==> config.mk <==
export PLATFORM = asap7
export DESIGN_NAME = joy_serializer_flat
export DESIGN_NICKNAME = d
export VERILOG_FILES = /design/src/rtl/joy_serializer_if.sv /design/src/rtl/joy_serializer.sv /design/src/flat_wrapper.sv
export SDC_FILE = /design/constraint.sdc
export NUM_CORES = 1
export LEC_CHECK = 0
export CORE_MARGIN = 2.5
export CORE_UTILIZATION = 48
export CORNER = TC
export CTS_CLUSTER_SIZE = 25
export DETAILED_ROUTE_END_ITERATION = 16
export DONT_BUFFER_PORTS = 1
export GPL_TIMING_DRIVEN = 0
export PLACE_DENSITY = 0.77
export SYNTH_ARGS = -nofsm -noshare
export SYNTH_HDL_FRONTEND = slang
export SYNTH_SLANG_ARGS = --single-unit
==> constraint.sdc <==
# times in ps, capacitances in fF
create_clock -name clk -period 230 [get_ports clk]
set_input_delay 0 -clock clk [delete_from_list [all_inputs] [get_ports clk]]
set_output_delay 0 -clock clk [all_outputs]
set_load 0.5 [all_outputs]
==> src/rtl/joy_serializer_if.sv <==
`default_nettype none
// ============================================================================
//  Module      : joy_serializer_if
//  Description : Host <-> device joystick serial link (JOY_CLK, JOY_LOAD,
//                JOY_DATA). The host side drives clock and load; the device
//                side returns serial data.
//  Revision    : 1.0 - initial release
// ============================================================================
interface joy_serializer_if;
  logic joy_clk_in;   // JOY_CLK from the host, asynchronous to clk
  logic joy_load_in;  // JOY_LOAD from the host, active-low parallel load
  logic joy_data;     // JOY_DATA back to the host

  modport master (output joy_clk_in, output joy_load_in, input joy_data);
  modport slave  (input joy_clk_in, input joy_load_in, output joy_data);
endinterface
`default_nettype wire

==> src/rtl/joy_serializer.sv <==
`default_nettype none
// ============================================================================
//  Module      : joy_serializer
//  Description : Device-side emulation of a two-player joystick PISO chain.
//                Snapshots both joystick words while JOY_LOAD is low, then
//                shifts one slot per synchronised JOY_CLK rising edge.
//                Slot 0 is driven first; slots 14.. are padding (1).
//  Options     : define JOYSER_WATCHDOG_EN to add a stall watchdog that forces
//                an idle (all-ones) line after WDOG_CYCLES quiet clk cycles.
//  Revision    : 1.0 - initial release
// ============================================================================
module joy_serializer #(
  parameter int SYNC_STAGES = 2,
  parameter int FRAME_BITS  = 16,
  parameter int WDOG_CYCLES = 65535
) (
  input  logic                  clk,
  input  logic                  reset,
  joy_serializer_if.slave       link,
  input  logic [7:0]            joystick1,
  input  logic [7:0]            joystick2,
  output logic                  frame_start,
  output logic [4:0]            bit_index
);

  // Reject parameter values the datapath cannot represent.
  if (SYNC_STAGES < 2 || SYNC_STAGES > 4 || FRAME_BITS < 14 || FRAME_BITS > 32 ||
      WDOG_CYCLES < 1) begin : g_param_check
    $error("joy_serializer: illegal parameter combination");
  end

  typedef enum logic {
    ST_LOAD  = 1'b0,
    ST_SHIFT = 1'b1
  } state_t;

  localparam logic [4:0] LAST_INDEX = 5'(FRAME_BITS - 1);

  logic [SYNC_STAGES-1:0] clk_sync_q, clk_sync_d;
  logic [SYNC_STAGES-1:0] load_sync_q, load_sync_d;
  logic                   clk_prev_q, clk_prev_d;
  state_t                 state_q, state_d;
  logic [FRAME_BITS-1:0]  shreg_q, shreg_d;
  logic [4:0]             bit_index_q, bit_index_d;
  logic                   frame_start_q, frame_start_d;

  logic                   clk_s;
  logic                   load_s;
  logic                   clk_rise;
  logic                   load_rise;
  logic                   wdog_hold;
  logic [FRAME_BITS-1:0]  frame_w;

  // Bits 6 and 7 of each joystick word are not part of the frame.
  logic unused_joy_bits;
  assign unused_joy_bits = ^{joystick1[7:6], joystick2[7:6]};

  assign clk_s     = clk_sync_q[SYNC_STAGES-1];
  assign load_s    = load_sync_q[SYNC_STAGES-1];
  assign clk_rise  = clk_s & ~clk_prev_q;
  assign load_rise = load_s & (state_q == ST_LOAD);

  // Parallel-load image: padding 1s everywhere except the twelve button slots.
  always_comb begin
    frame_w     = '1;
    frame_w[2]  = joystick1[5];
    frame_w[3]  = joystick1[4];
    frame_w[4]  = joystick1[0];
    frame_w[5]  = joystick1[1];
    frame_w[6]  = joystick1[2];
    frame_w[7]  = joystick1[3];
    frame_w[8]  = joystick2[5];
    frame_w[9]  = joystick2[4];
    frame_w[10] = joystick2[0];
    frame_w[11] = joystick2[1];
    frame_w[12] = joystick2[2];
    frame_w[13] = joystick2[3];
  end

`ifdef JOYSER_WATCHDOG_EN
  localparam int WDOG_W = $clog2(WDOG_CYCLES + 1);
  localparam logic [WDOG_W-1:0] WDOG_LIMIT = WDOG_W'(WDOG_CYCLES);

  logic [WDOG_W-1:0] wdog_cnt_q, wdog_cnt_d;
  logic              wdog_trip_q, wdog_trip_d;
  logic              link_activity;

  // Any synchronised transition of JOY_CLK or JOY_LOAD counts as host activity.
  assign link_activity = (clk_s != clk_prev_q) | (load_s != (state_q == ST_SHIFT));

  // Quiet-cycle counter saturates at the limit; the trip latches until load goes low.
  always_comb begin
    wdog_cnt_d  = wdog_cnt_q;
    if (link_activity) begin
      wdog_cnt_d = '0;
    end else if (wdog_cnt_q != WDOG_LIMIT) begin
      wdog_cnt_d = wdog_cnt_q + 1'b1;
    end
    wdog_trip_d = load_s & (wdog_trip_q | (~link_activity & (wdog_cnt_q == WDOG_LIMIT)));
  end

  // Watchdog state registers.
  always_ff @(posedge clk or posedge reset) begin
    if (reset) begin
      wdog_cnt_q  <= '0;
      wdog_trip_q <= 1'b0;
    end else begin
      wdog_cnt_q  <= wdog_cnt_d;
      wdog_trip_q <= wdog_trip_d;
    end
  end

  assign wdog_hold = wdog_trip_q;
`else
  assign wdog_hold = 1'b0;
`endif

  // Next-state logic: load has priority, then watchdog, then a shift on a clk edge.
  always_comb begin
    clk_sync_d    = {clk_sync_q[SYNC_STAGES-2:0], link.joy_clk_in};
    load_sync_d   = {load_sync_q[SYNC_STAGES-2:0], link.joy_load_in};
    clk_prev_d    = clk_s;
    state_d       = load_s ? ST_SHIFT : ST_LOAD;
    frame_start_d = load_rise;
    shreg_d       = shreg_q;
    bit_index_d   = bit_index_q;

    if (!load_s) begin
      // Continuous reload: the last cycle before load rises holds the snapshot.
      shreg_d     = frame_w;
      bit_index_d = '0;
    end else if (wdog_hold) begin
      shreg_d     = '1;
      bit_index_d = '0;
    end else if (clk_rise && !load_rise) begin
      // A clk edge coinciding with the load release is dropped so slot 0 is not skipped.
      shreg_d = {1'b1, shreg_q[FRAME_BITS-1:1]};
      if (bit_index_q != LAST_INDEX) begin
        bit_index_d = bit_index_q + 5'd1;
      end
    end
  end

  // State registers; reset returns the line to idle-high in SHIFT.
  always_ff @(posedge clk or posedge reset) begin
    if (reset) begin
      clk_sync_q    <= '1;
      load_sync_q   <= '1;
      clk_prev_q    <= 1'b1;
      state_q       <= ST_SHIFT;
      shreg_q       <= '1;
      bit_index_q   <= '0;
      frame_start_q <= 1'b0;
    end else begin
      clk_sync_q    <= clk_sync_d;
      load_sync_q   <= load_sync_d;
      clk_prev_q    <= clk_prev_d;
      state_q       <= state_d;
      shreg_q       <= shreg_d;
      bit_index_q   <= bit_index_d;
      frame_start_q <= frame_start_d;
    end
  end

  assign link.joy_data = shreg_q[0];
  assign frame_start   = frame_start_q;
  assign bit_index     = bit_index_q;

endmodule
`default_nettype wire
==> src/flat_wrapper.sv <==
// flat-port wrapper written by rule: the top's interface ports become plain ports
module joy_serializer_flat 
#(
  parameter int SYNC_STAGES = 2,
  parameter int FRAME_BITS  = 16,
  parameter int WDOG_CYCLES = 65535
)
  (clk, reset, joystick1, joystick2, frame_start, bit_index, link_joy_clk_in, link_joy_load_in, link_joy_data);
  joy_serializer_if link_i ();
  input  logic clk;
  input  logic reset;
  input  logic [7:0] joystick1;
  input  logic [7:0] joystick2;
  output logic frame_start;
  output logic [4:0] bit_index;
  input wire logic [$bits(link_i.joy_clk_in)-1:0] link_joy_clk_in;
  input wire logic [$bits(link_i.joy_load_in)-1:0] link_joy_load_in;
  output wire logic [$bits(link_i.joy_data)-1:0] link_joy_data;
  assign link_i.joy_clk_in = link_joy_clk_in;
  assign link_i.joy_load_in = link_joy_load_in;
  assign link_joy_data = link_i.joy_data;
  joy_serializer #(.SYNC_STAGES(SYNC_STAGES), .FRAME_BITS(FRAME_BITS), .WDOG_CYCLES(WDOG_CYCLES)) u_core (.clk(clk), .reset(reset), .link(link_i), .joystick1(joystick1), .joystick2(joystick2), .frame_start(frame_start), .bit_index(bit_index));
endmodule
==> run metrics, run 1 <==
Hold WC Path Type=in2reg; CTS Buf Count=3; Core Area=37.5 sq um; post-synth top area share=50.6%; Crit Path Max Fanout=8; Max Cap Violations=0; M4 WL=68 um; M2 wire length=134 um; number of I/O pins=27; Synth Warn #=1; via/cell ratio=5.70; worst skew pair latency=54 ps; drt pass-1 iters=4; Lkg Pwr=18.4 nW; n_diodes=0; status=finished with violations; Post-DRT Antenna Nets=0; Root Buffer=BUFx2; Final Instance Area=27.0 sq um; Filler cells=140; CTS tree=done; CTS sink count=26; Post-Syn Area=19.5 sq um; GRT Residual Overflow=0; PwrDens=8900 nW/um^2; total power=0.000241 W; synth-to-layout area growth=38.8%; Clock Tree Buf Depth=2; Seq cells post-synth=26; WS Path Type=reg2reg; gpl congestion=0.491; Syn Inst Count=117; largest net degree at the start of global routing=27; max-slew violation count=0; Relative slew margins=12.9%; syn avg cell area=0.166 sq um; synth top area cells=DFFASRHQNx1, AO31x2, NAND2x1; Fin. Hold Viols=0; GR Util All Layers=4.14%; # DRC=0; fmax=4350 MHz; Die Area=129 sq um; Max IR drop VDD=0.00411 V; final setup fails=1; H-tree depth=1; Starting DRT DRC Count=34; Vert. Die Dim=11.4 um; dpl hpwl=261 um; I/O Buffers=0; Die W=11.4 um; CP Cell Sequence=BUFx6f > OA211x2 > BUFx6f > BUFx12f > NAND2x1 > AO31x2; CP endpoint kind=register; global-route wire length before repair=678 um; share of layout cells above drive strength 1=49.5%; Placed Instance Area=21.9 sq um; DRT Wirelength=446 um; skew final=6.44 ps; post-synthesis cell type count=19; RSZ-0062 raised after global routing=yes; starting density of the core=51.9%; cell taking the most area after synthesis=DFFASRHQNx1; Worst Path Required=268 ps; clk slew on worst S/H paths=48 ps; final worst slack=-0.116 ps; Worst path max stage delay=71 ps; crit path DAT=268 ps; CP max stage cell=DFFASRHQNx1; number of global-route vias before repair=1343; WL/cell=1.80 um; CP Launch Type=register; number of nets at the end of the flow=225; Seq/Total Area, Yosys=50.6%; Tightest Pin Transition=279 ps; failing checks=setup timing; row cnt=22; Final Hold Slack=2.27 ps; via count=1414; fin crit period=230 ps; most frequent cell on the critical path=BUFx6f; M3 WL post-DR=226 um; ratio of final minimum period to clock period=100%
[layout by cell type (no fill, tap or decap)]
master	count
INVx2	1
BUFx2	54
AO31x2	11
NAND2x2	2
AND2x2	12
OA21x2	1
DFFASRHQNx1	26
AND3x1	2
BUFx6f	4
INVx6	1
AO21x1	3
AOI211x1	2
BUFx12f	2
INVx3	1
AO211x2	1
OAI21x1	1
OR3x1	4
BUFx4f	1
AND5x1	1
NAND2x1	25
TIEHIx1	26
BUFx3	6
OA211x2	4
INVx1	13
[report_power, final]
group          switching, W  internal [W]
Clock             0.0000432     0.0000155
Sequential       0.00000839      0.000110
Combinational     0.0000293     0.0000339
[layer usage]
layer  vias to the layer above  share of wire, %  global-route usage (%)
M6                           0                 0                       0
M3                          94                51                    8.51
M4                          13                15                    2.83
M5                           0               3.8                    1.26
M7                           -                 0                       0
M2                         781                30                    7.60
M1                         526                 -                       -
[worst max-delay path: cells and delay by family, from the launching register on]
kind / cells / cell delay, ps
AOI/OAI and AO/OA: 2 / 58
DFF: 1 / 71
and+or+nand+nor: 1 / 12
buffers and inverters: 3 / 71
[stage by stage]
step	cells	worst slack, ps	utilization (%)	setup TNS, ps
finish	248	-0.116	72.1	-0.116
floorplan	142	15.5	-	0
global placement	186	4.12	58.2	0
CTS	241	2.67	69.0	0
detailed placement	186	1.29	58.2	0
global route	248	-1.96	72.1	-8.74
[cells by family after synthesis]
logic type,count (synthesis),synth area share [%]
simple gates,46,20.8
flops,26,50.6
compound gates,23,21.0
buf+inv,21,7.34
other cells,1,0.225
[synth_stat cells]
| master | count |
|---|---|
| NAND2x1 | 27 |
| DFFASRHQNx1 | 26 |
| INVx1 | 13 |
| AND2x2 | 12 |
| AO31x2 | 11 |
| BUFx6f | 4 |
| OA211x2 | 4 |
| OR3x1 | 4 |
| AO21x1 | 3 |
| AND3x1 | 2 |
| AOI211x1 | 2 |
| BUFx2 | 2 |
| AND5x1 | 1 |
| AO211x2 | 1 |
| INVx2 | 1 |
| INVx3 | 1 |
| OA21x2 | 1 |
| OAI21x1 | 1 |
| TIEHIx1 | 1 |
[cell type report]
| cell class | count | area (sq um) | area share [%] |
|---|---|---|---|
| buffer | 6 | 0.846 | 3.13 |
| tap | 44 | 1.28 | 4.74 |
| sequential | 26 | 9.86 | 36.4 |
| inverter | 15 | 0.744 | 2.75 |
| tie | 26 | 1.14 | 4.20 |
| timing repair buffer | 58 | 4.62 | 17.1 |
| multi-input combinational | 69 | 8.27 | 30.6 |
| clock buffer | 3 | 0.219 | 0.809 |
| clock inverter | 1 | 0.0729 | 0.270 |
[state kept, by name (all words and copies together), names as in the netlist]
| signal | flops |
|---|---|
| u_core.bit_index | 5 |
| u_core.state_q | 1 |
| u_core.load_sync_q | 2 |
| u_core.clk_prev_q | 1 |
| u_core.clk_sync_q | 2 |
| u_core.shreg_q | 14 |
| u_core.frame_start | 1 |
[path summary, 6_finish.rpt]
| check | startpoint | end | slack, ps | cells past startpoint |
|---|---|---|---|---|
| max in group asynchronous | reset | u_core.shreg_q[2]$_DFFE_PP1P_ | 115 | 2 |
| worst max-delay path | u_core.load_sync_q[1]$_DFF_PP1_ | u_core.shreg_q[8]$_DFFE_PP1P_ | -0.1 | 6 |
| min in group asynchronous | reset | u_core.frame_start$_DFF_PP0_ | 8 | 2 |
| worst max register to register | u_core.load_sync_q[1]$_DFF_PP1_ | u_core.shreg_q[8]$_DFFE_PP1P_ | -0.1 | 6 |
| worst min register to register | u_core.clk_sync_q[0]$_DFF_PP1_ | u_core.clk_sync_q[1]$_DFF_PP1_ | 49 | 1 |
| worst min-delay path | joystick1[2] | u_core.shreg_q[6]$_DFFE_PP1P_ | 2 | 5 |
[timing repair]
item	in CTS	in global routing
endpoints found under the hold margin	20	1
setup endpoints to repair	9	11
hold buffers	48	1
setup buffers	3	4
cloned	0	2
resized for setup	0	12
(Power assumes the default switching activity.)
==> inputs of run 2 (changes only) <==
--- a/config.mk
+++ b/config.mk
@@ -12,6 +12,7 @@
 export DETAILED_ROUTE_END_ITERATION = 16
 export DONT_BUFFER_PORTS = 1
 export GPL_TIMING_DRIVEN = 0
+export MAX_ROUTING_LAYER = M5
 export PLACE_DENSITY = 0.77
 export SYNTH_ARGS = -nofsm -noshare
 export SYNTH_HDL_FRONTEND = slang
==> run metrics, run 2 (synthesis gave the netlist of run 1 again) <==
status=finished with violations; failing checks=setup timing; storage element area=9.86 sq um (unchanged); Tightest Pin Transition=284 ps (+5.75 ps); Core Area=37.5 sq um (unchanged); Starting DRT DRC Count=29 (-15%); H-tree depth=1 (unchanged); gpl congestion=0.541 (+10%); multi-input logic area=8.21 sq um (-0.71%); Crit Path Max Fanout=8 (unchanged); ratio of final minimum period to clock period=100% (about the same); number of nets at the end of the flow=225 (unchanged); number of I/O pins=27 (unchanged); Relative slew margins=11.1% (-1.8 points); synth-to-layout area growth=37.9%; final worst slack=-0.236 ps (-0.120 ps); total power=0.000239 W (-0.68%); Placed Instance Area=21.9 sq um (unchanged); I/O Buffers=0 (unchanged); RSZ-0062 raised after global routing=yes; Die W=11.4 um (unchanged); dpl hpwl=261 um (unchanged); Clock Tree Buf Depth=2 (unchanged); via count=1429 (+1.1%); CTS Buf Count=3 (unchanged); GRT Residual Overflow=0 (unchanged); final setup fails=1 (unchanged); Max IR drop VDD=0.00333 V (-19%); Final Instance Area=26.9 sq um (-0.65%); worst skew pair latency=53 ps (about the same); GR Util All Layers=5.39% (+1.2 points); DRT Wirelength=453 um (+1.6%); Setup TNS=-0.236 ps (-0.120 ps); clk slew on worst S/H paths=49 ps (about the same); fmax=4340 MHz (about the same); CTS sink count=26 (unchanged); max reg flops=14 (unchanged); CP endpoint kind=register; largest net degree at the start of global routing=27 (unchanged); Fin. Hold Viols=0 (unchanged); Max Cap Violations=0 (unchanged); Post-DRT Antenna Nets=0 (unchanged); Die Area=129 sq um (unchanged); Root Buffer=BUFx2; Lkg Pwr=18.0 nW (-1.9%); CTS tree=done; # DRC=0 (unchanged); Filler cells=148 (+5.7%); number of global-route vias before repair=1345 (+0.15%); via/cell ratio=5.76 (+1.1%); Hold WC Path Type=in2reg; row cnt=22 (unchanged); CP Launch Type=register; PwrDens=8890 nW/um^2 (about the same); Vert. Die Dim=11.4 um (unchanged); most common library cell in the layout ignoring fill and taps=BUFx2; fin crit period=230 ps (+0.120 ps); WS Path Type=reg2reg; skew final=7.20 ps (+0.759 ps); Most flops, register=u_core.shreg_q; crit path DAT=267 ps (about the same); n_diodes=0 (unchanged); most frequent cells in the layout=BUFx2, NAND2x1, DFFASRHQNx1, TIEHIx1, INVx1; Worst Path Required=267 ps (about the same); share of layout cells above drive strength 1=49.0% (-0.49 points); starting density of the core=51.9% (unchanged); WL/cell=1.83 um (+1.6%); global-route wire length before repair=676 um (-0.29%); drt pass-1 iters=4 (unchanged); max-slew violation count=0 (unchanged)
-- run 2: cell count changes in the layout (fill, tap and decap cells not counted) --
cell,before,now
BUFx12f,2,1
BUFx6f,4,5
NAND2x1,25,26
NAND2x2,2,1
-- run 2: where the power goes --
part	internal [W]	leakage [nW]	switching (W)	total, W
Clock	0.0000155	0.281	0.0000422	0.0000577
Combinational	0.0000332	13.2	0.0000294	0.0000626
Sequential	0.000110	4.49	0.00000837	0.000119
-- run 2: worst max-delay path, stage by stage, from the launching register on --
cell and delay [ps]:
DFFASRHQNx1 71, BUFx6f 26, OA211x2 33, BUFx6f 23, BUFx6f 22, NAND2x1 13
AO31x2 23
-- run 2: metal layers --
layer / vias to the layer above / part of all wire [%] / wire length, um / global-route usage [%]
M2: 787 / 29 / 133 / 7.49
M7: - / 0 / 0 / -
M3: 103 / 51 / 233 / 8.51
M4: 13 / 16 / 72 / 2.89
M6: 0 / 0 / 0 / -
M5: 0 / 3.1 / 14 / 1.30
M1: 526 / - / - / -
-- run 2: final timing paths --
| check | end | start | cells after the start | slack [ps] |
|---|---|---|---|---|
| setup / recovery | u_core.shreg_q[10]$_DFFE_PP1P_ | u_core.load_sync_q[1]$_DFF_PP1_ | 6 | -0.2 |
| hold / removal | u_core.shreg_q[12]$_DFFE_PP1P_ | joystick2[2] | 5 | 3 |
| setup reg to reg | u_core.shreg_q[10]$_DFFE_PP1P_ | u_core.load_sync_q[1]$_DFF_PP1_ | 6 | -0.2 |
| hold reg to reg | u_core.load_sync_q[1]$_DFF_PP1_ | u_core.load_sync_q[0]$_DFF_PP1_ | 1 | 49 |
| max in group asynchronous | u_core.shreg_q[2]$_DFFE_PP1P_ | reset | 2 | 109 |
| min in group asynchronous | u_core.frame_start$_DFF_PP0_ | reset | 2 | 9 |
-- run 2: what timing repair did --
item	4_1_cts	5_1_grt
setup endpoints to repair	9	11
gates cloned	0	2
endpoints found under the hold margin	20	1
setup buffers	3	4
resized for setup	0	10
hold buffers	48	1
-- run 2: final cells by class --
cell class              count  share of cell area (%)
clock buffers               3                   0.814
inverters                  15                    2.77
repair buffers             58                    16.8
well taps                  44                    4.77
multi-input cells          69                    30.5
flip-flops and latches     26                    36.7
clock inverters             1                   0.271
tie cells                  26                    4.23
plain buffers               6                    3.15
-- run 2: metrics by stage --
step / instances / hold slack, ps / utilization, % / worst slack, ps
after global placement: 186 / -10.3 / 58.2 / 4.06
after floorplan: 142 / -10.4 / - / 15.5
after CTS: 241 / 1.81 / 69.0 / 2.60
final: 248 / 2.85 / 71.6 / -0.236
after global routing: 248 / 1.24 / 71.6 / -3.01
after detailed placement: 186 / -10.3 / 58.2 / 1.21
==> inputs of run 3 (changes only) <==
--- a/config.mk
+++ b/config.mk
@@ -8,12 +8,14 @@
 export CORE_MARGIN = 2.5
 export CORE_UTILIZATION = 48
 export CORNER = TC
+export CTS_BUF_LIST = BUFx4_ASAP7_75t_R BUFx8_ASAP7_75t_R
 export CTS_CLUSTER_SIZE = 25
 export DETAILED_ROUTE_END_ITERATION = 16
 export DONT_BUFFER_PORTS = 1
 export GPL_TIMING_DRIVEN = 0
 export MAX_ROUTING_LAYER = M5
 export PLACE_DENSITY = 0.77
+export SKIP_CTS_REPAIR_TIMING = 1
 export SYNTH_ARGS = -nofsm -noshare
 export SYNTH_HDL_FRONTEND = slang
 export SYNTH_SLANG_ARGS = --single-unit
==> run metrics, run 3 (synthesis gave the netlist of run 1 again) <==
switching share of power=31.7% (-1.8 points); H-tree depth=1 (unchanged); CTS sink count=26 (unchanged); Clk network pwr share=27.6% (+3.4 points); Relative slew margins=12.0% (+0.89 points); status=finished clean; fmax=4460 MHz (+2.6%); Crit Path Max Fanout=10 (+2); GRT Residual Overflow=0 (unchanged); via count=1358 (-5.0%); I/O Buffers=0 (unchanged); Die W=11.4 um (unchanged); Hold WC Path Type=in2reg; Post-DRT Antenna Nets=0 (unchanged); GR Util All Layers=4.48% (-0.91 points); n_diodes=0 (unchanged); most common library cell in the layout ignoring fill and taps=BUFx2; Max IR drop VDD=0.00401 V (+20%); gpl congestion=0.541 (unchanged); share of layout cells above drive strength 1=47.5% (-1.5 points); total power=0.000245 W (+2.3%); M3 WL post-DR=197 um (-15%); skew final=3.47 ps (-3.73 ps); M2 wire length=131 um (-1.5%); total net switching power=0.0000774 W (-3.2%); fin crit period=224 ps (-5.82 ps); Reg2Reg Setup Slack=6 ps (+6 ps); Fin. Hold Viols=0 (unchanged); CTS tree=done; Starting DRT DRC Count=28 (-3.4%); number of global-route vias before repair=1081 (-20%); Lkg Pwr=17.1 nW (-5.2%); global-route wire length before repair=566 um (-16%); Clock Tree Buf Depth=2 (unchanged); synth-to-layout area growth=34.8%; via/cell ratio=5.61 (-2.6%); Max Cap Violations=0 (unchanged); max-slew violation count=0 (unchanged); M4 WL=56 um (-22%); number of nets at the end of the flow=219 (-2.7%); FF-to-FF path depth=6 (unchanged); combinational power share=23.8% (-2.4 points); Cell Count, Final, Fillers Out=242 (-2.4%); CTS Buf Count=3 (unchanged); clk slew on worst S/H paths=28 ps (-20 ps); placed cell count=186 (unchanged); drt pass-1 iters=3 (-1); ratio of final minimum period to clock period=97.6% (-2.5 points); Most flops, register=u_core.shreg_q; final setup fails=0 (-1); starting density of the core=51.9% (unchanged); PwrDens=9310 nW/um^2 (+4.7%); RSZ-0062 raised after global routing=yes; DRT Wirelength=399 um (-12%); uppermost layer routed=M5; internal power=0.000167 W (+5.1%); CP endpoint kind=register; Die Area=129 sq um (unchanged); max reg flops=14 (unchanged); worst skew pair latency=55 ps (about the same); largest net degree at the start of global routing=27 (unchanged); final core utilization=70.0% (-1.6 points); most frequent cells in the layout=BUFx2, NAND2x1, DFFASRHQNx1, TIEHIx1, INVx1; # DRC=0 (unchanged); Worst Path Required=270 ps (+3 ps); Setup TNS=0 ps (+0.236 ps); WL/cell=1.65 um (-9.7%); Vert. Die Dim=11.4 um (unchanged); Flop pwr share=48.6% (-1.0 points); crit path DAT=264 ps (-3 ps); row cnt=22 (unchanged); Root Buffer=BUFx4; number of I/O pins=27 (unchanged); Core Area=37.5 sq um (unchanged); CP Launch Type=register; dpl hpwl=261 um (unchanged); WS Path Type=reg2reg; hold path depth=5 (unchanged); Tightest Pin Transition=281 ps (-2.85 ps)
[run 3: routing by layer]
layer	track usage [%]	up-vias
M7	-	-
M6	-	0
M5	1.30	0
M4	3.05	11
M3	5.93	67
M2	6.80	766
M1	-	514
[run 3: worst paths after layout]
| check | start | to |
|---|---|---|
| worst max-delay path | u_core.load_sync_q[1]$_DFF_PP1_ | u_core.shreg_q[10]$_DFFE_PP1P_ |
| worst min-delay path | joystick2[1] | u_core.shreg_q[11]$_DFFE_PP1P_ |
| worst max register to register | u_core.load_sync_q[1]$_DFF_PP1_ | u_core.shreg_q[10]$_DFFE_PP1P_ |
| worst min register to register | u_core.load_sync_q[0]$_DFF_PP1_ | u_core.load_sync_q[1]$_DFF_PP1_ |
| max in group asynchronous | reset | u_core.shreg_q[4]$_DFFE_PP1P_ |
| min in group asynchronous | reset | u_core.frame_start$_DFF_PP0_ |
[run 3: power by group through the flow]
stage | sequential, W | combinational [W] | clock [W]
2_1_floorplan | 0.000121 | 0.0000375 | 0
3_3_place_gp | 0.000121 | 0.0000403 | 0
3_5_place_dp | 0.000122 | 0.0000410 | 0
4_1_cts | 0.000118 | 0.0000411 | 0.0000684
5_1_grt | 0.000119 | 0.0000610 | 0.0000713
6_report | 0.000119 | 0.0000582 | 0.0000676
[run 3: final cells by class]
cell class / count / area [sq um]
multi-input cells: 69 / 8.21
tie cells: 26 / 1.14
repair buffers: 52 / 3.85
clock inverters: 1 / 0.0729
plain buffers: 6 / 0.846
inverters: 15 / 0.700
well taps: 44 / 1.28
fillers: 147 / 11.3
clock buffers: 3 / 0.306
flip-flops and latches: 26 / 9.86
[run 3: metrics by stage]
stage / hold slack, ps / instance area (sq um) / worst slack, ps
2_1_floorplan: -10.4 / 20.6 / 15.5
5_1_grt: 5.56 / 26.3 / -0.854
3_5_place_dp: -10.3 / 21.9 / 1.21
6_report: 4.95 / 26.3 / 5.58
4_1_cts: -74.9 / 22.2 / -2.48
3_3_place_gp: -10.3 / 21.9 / 4.06
[run 3: critical path, cell delays in order, from the launching register on]
cell and delay [ps]:
DFFASRHQNx1 63, BUFx6f 22, INVx3 13, AO211x2 37, BUFx6f 30, NAND2x1 17
AO31x2 23
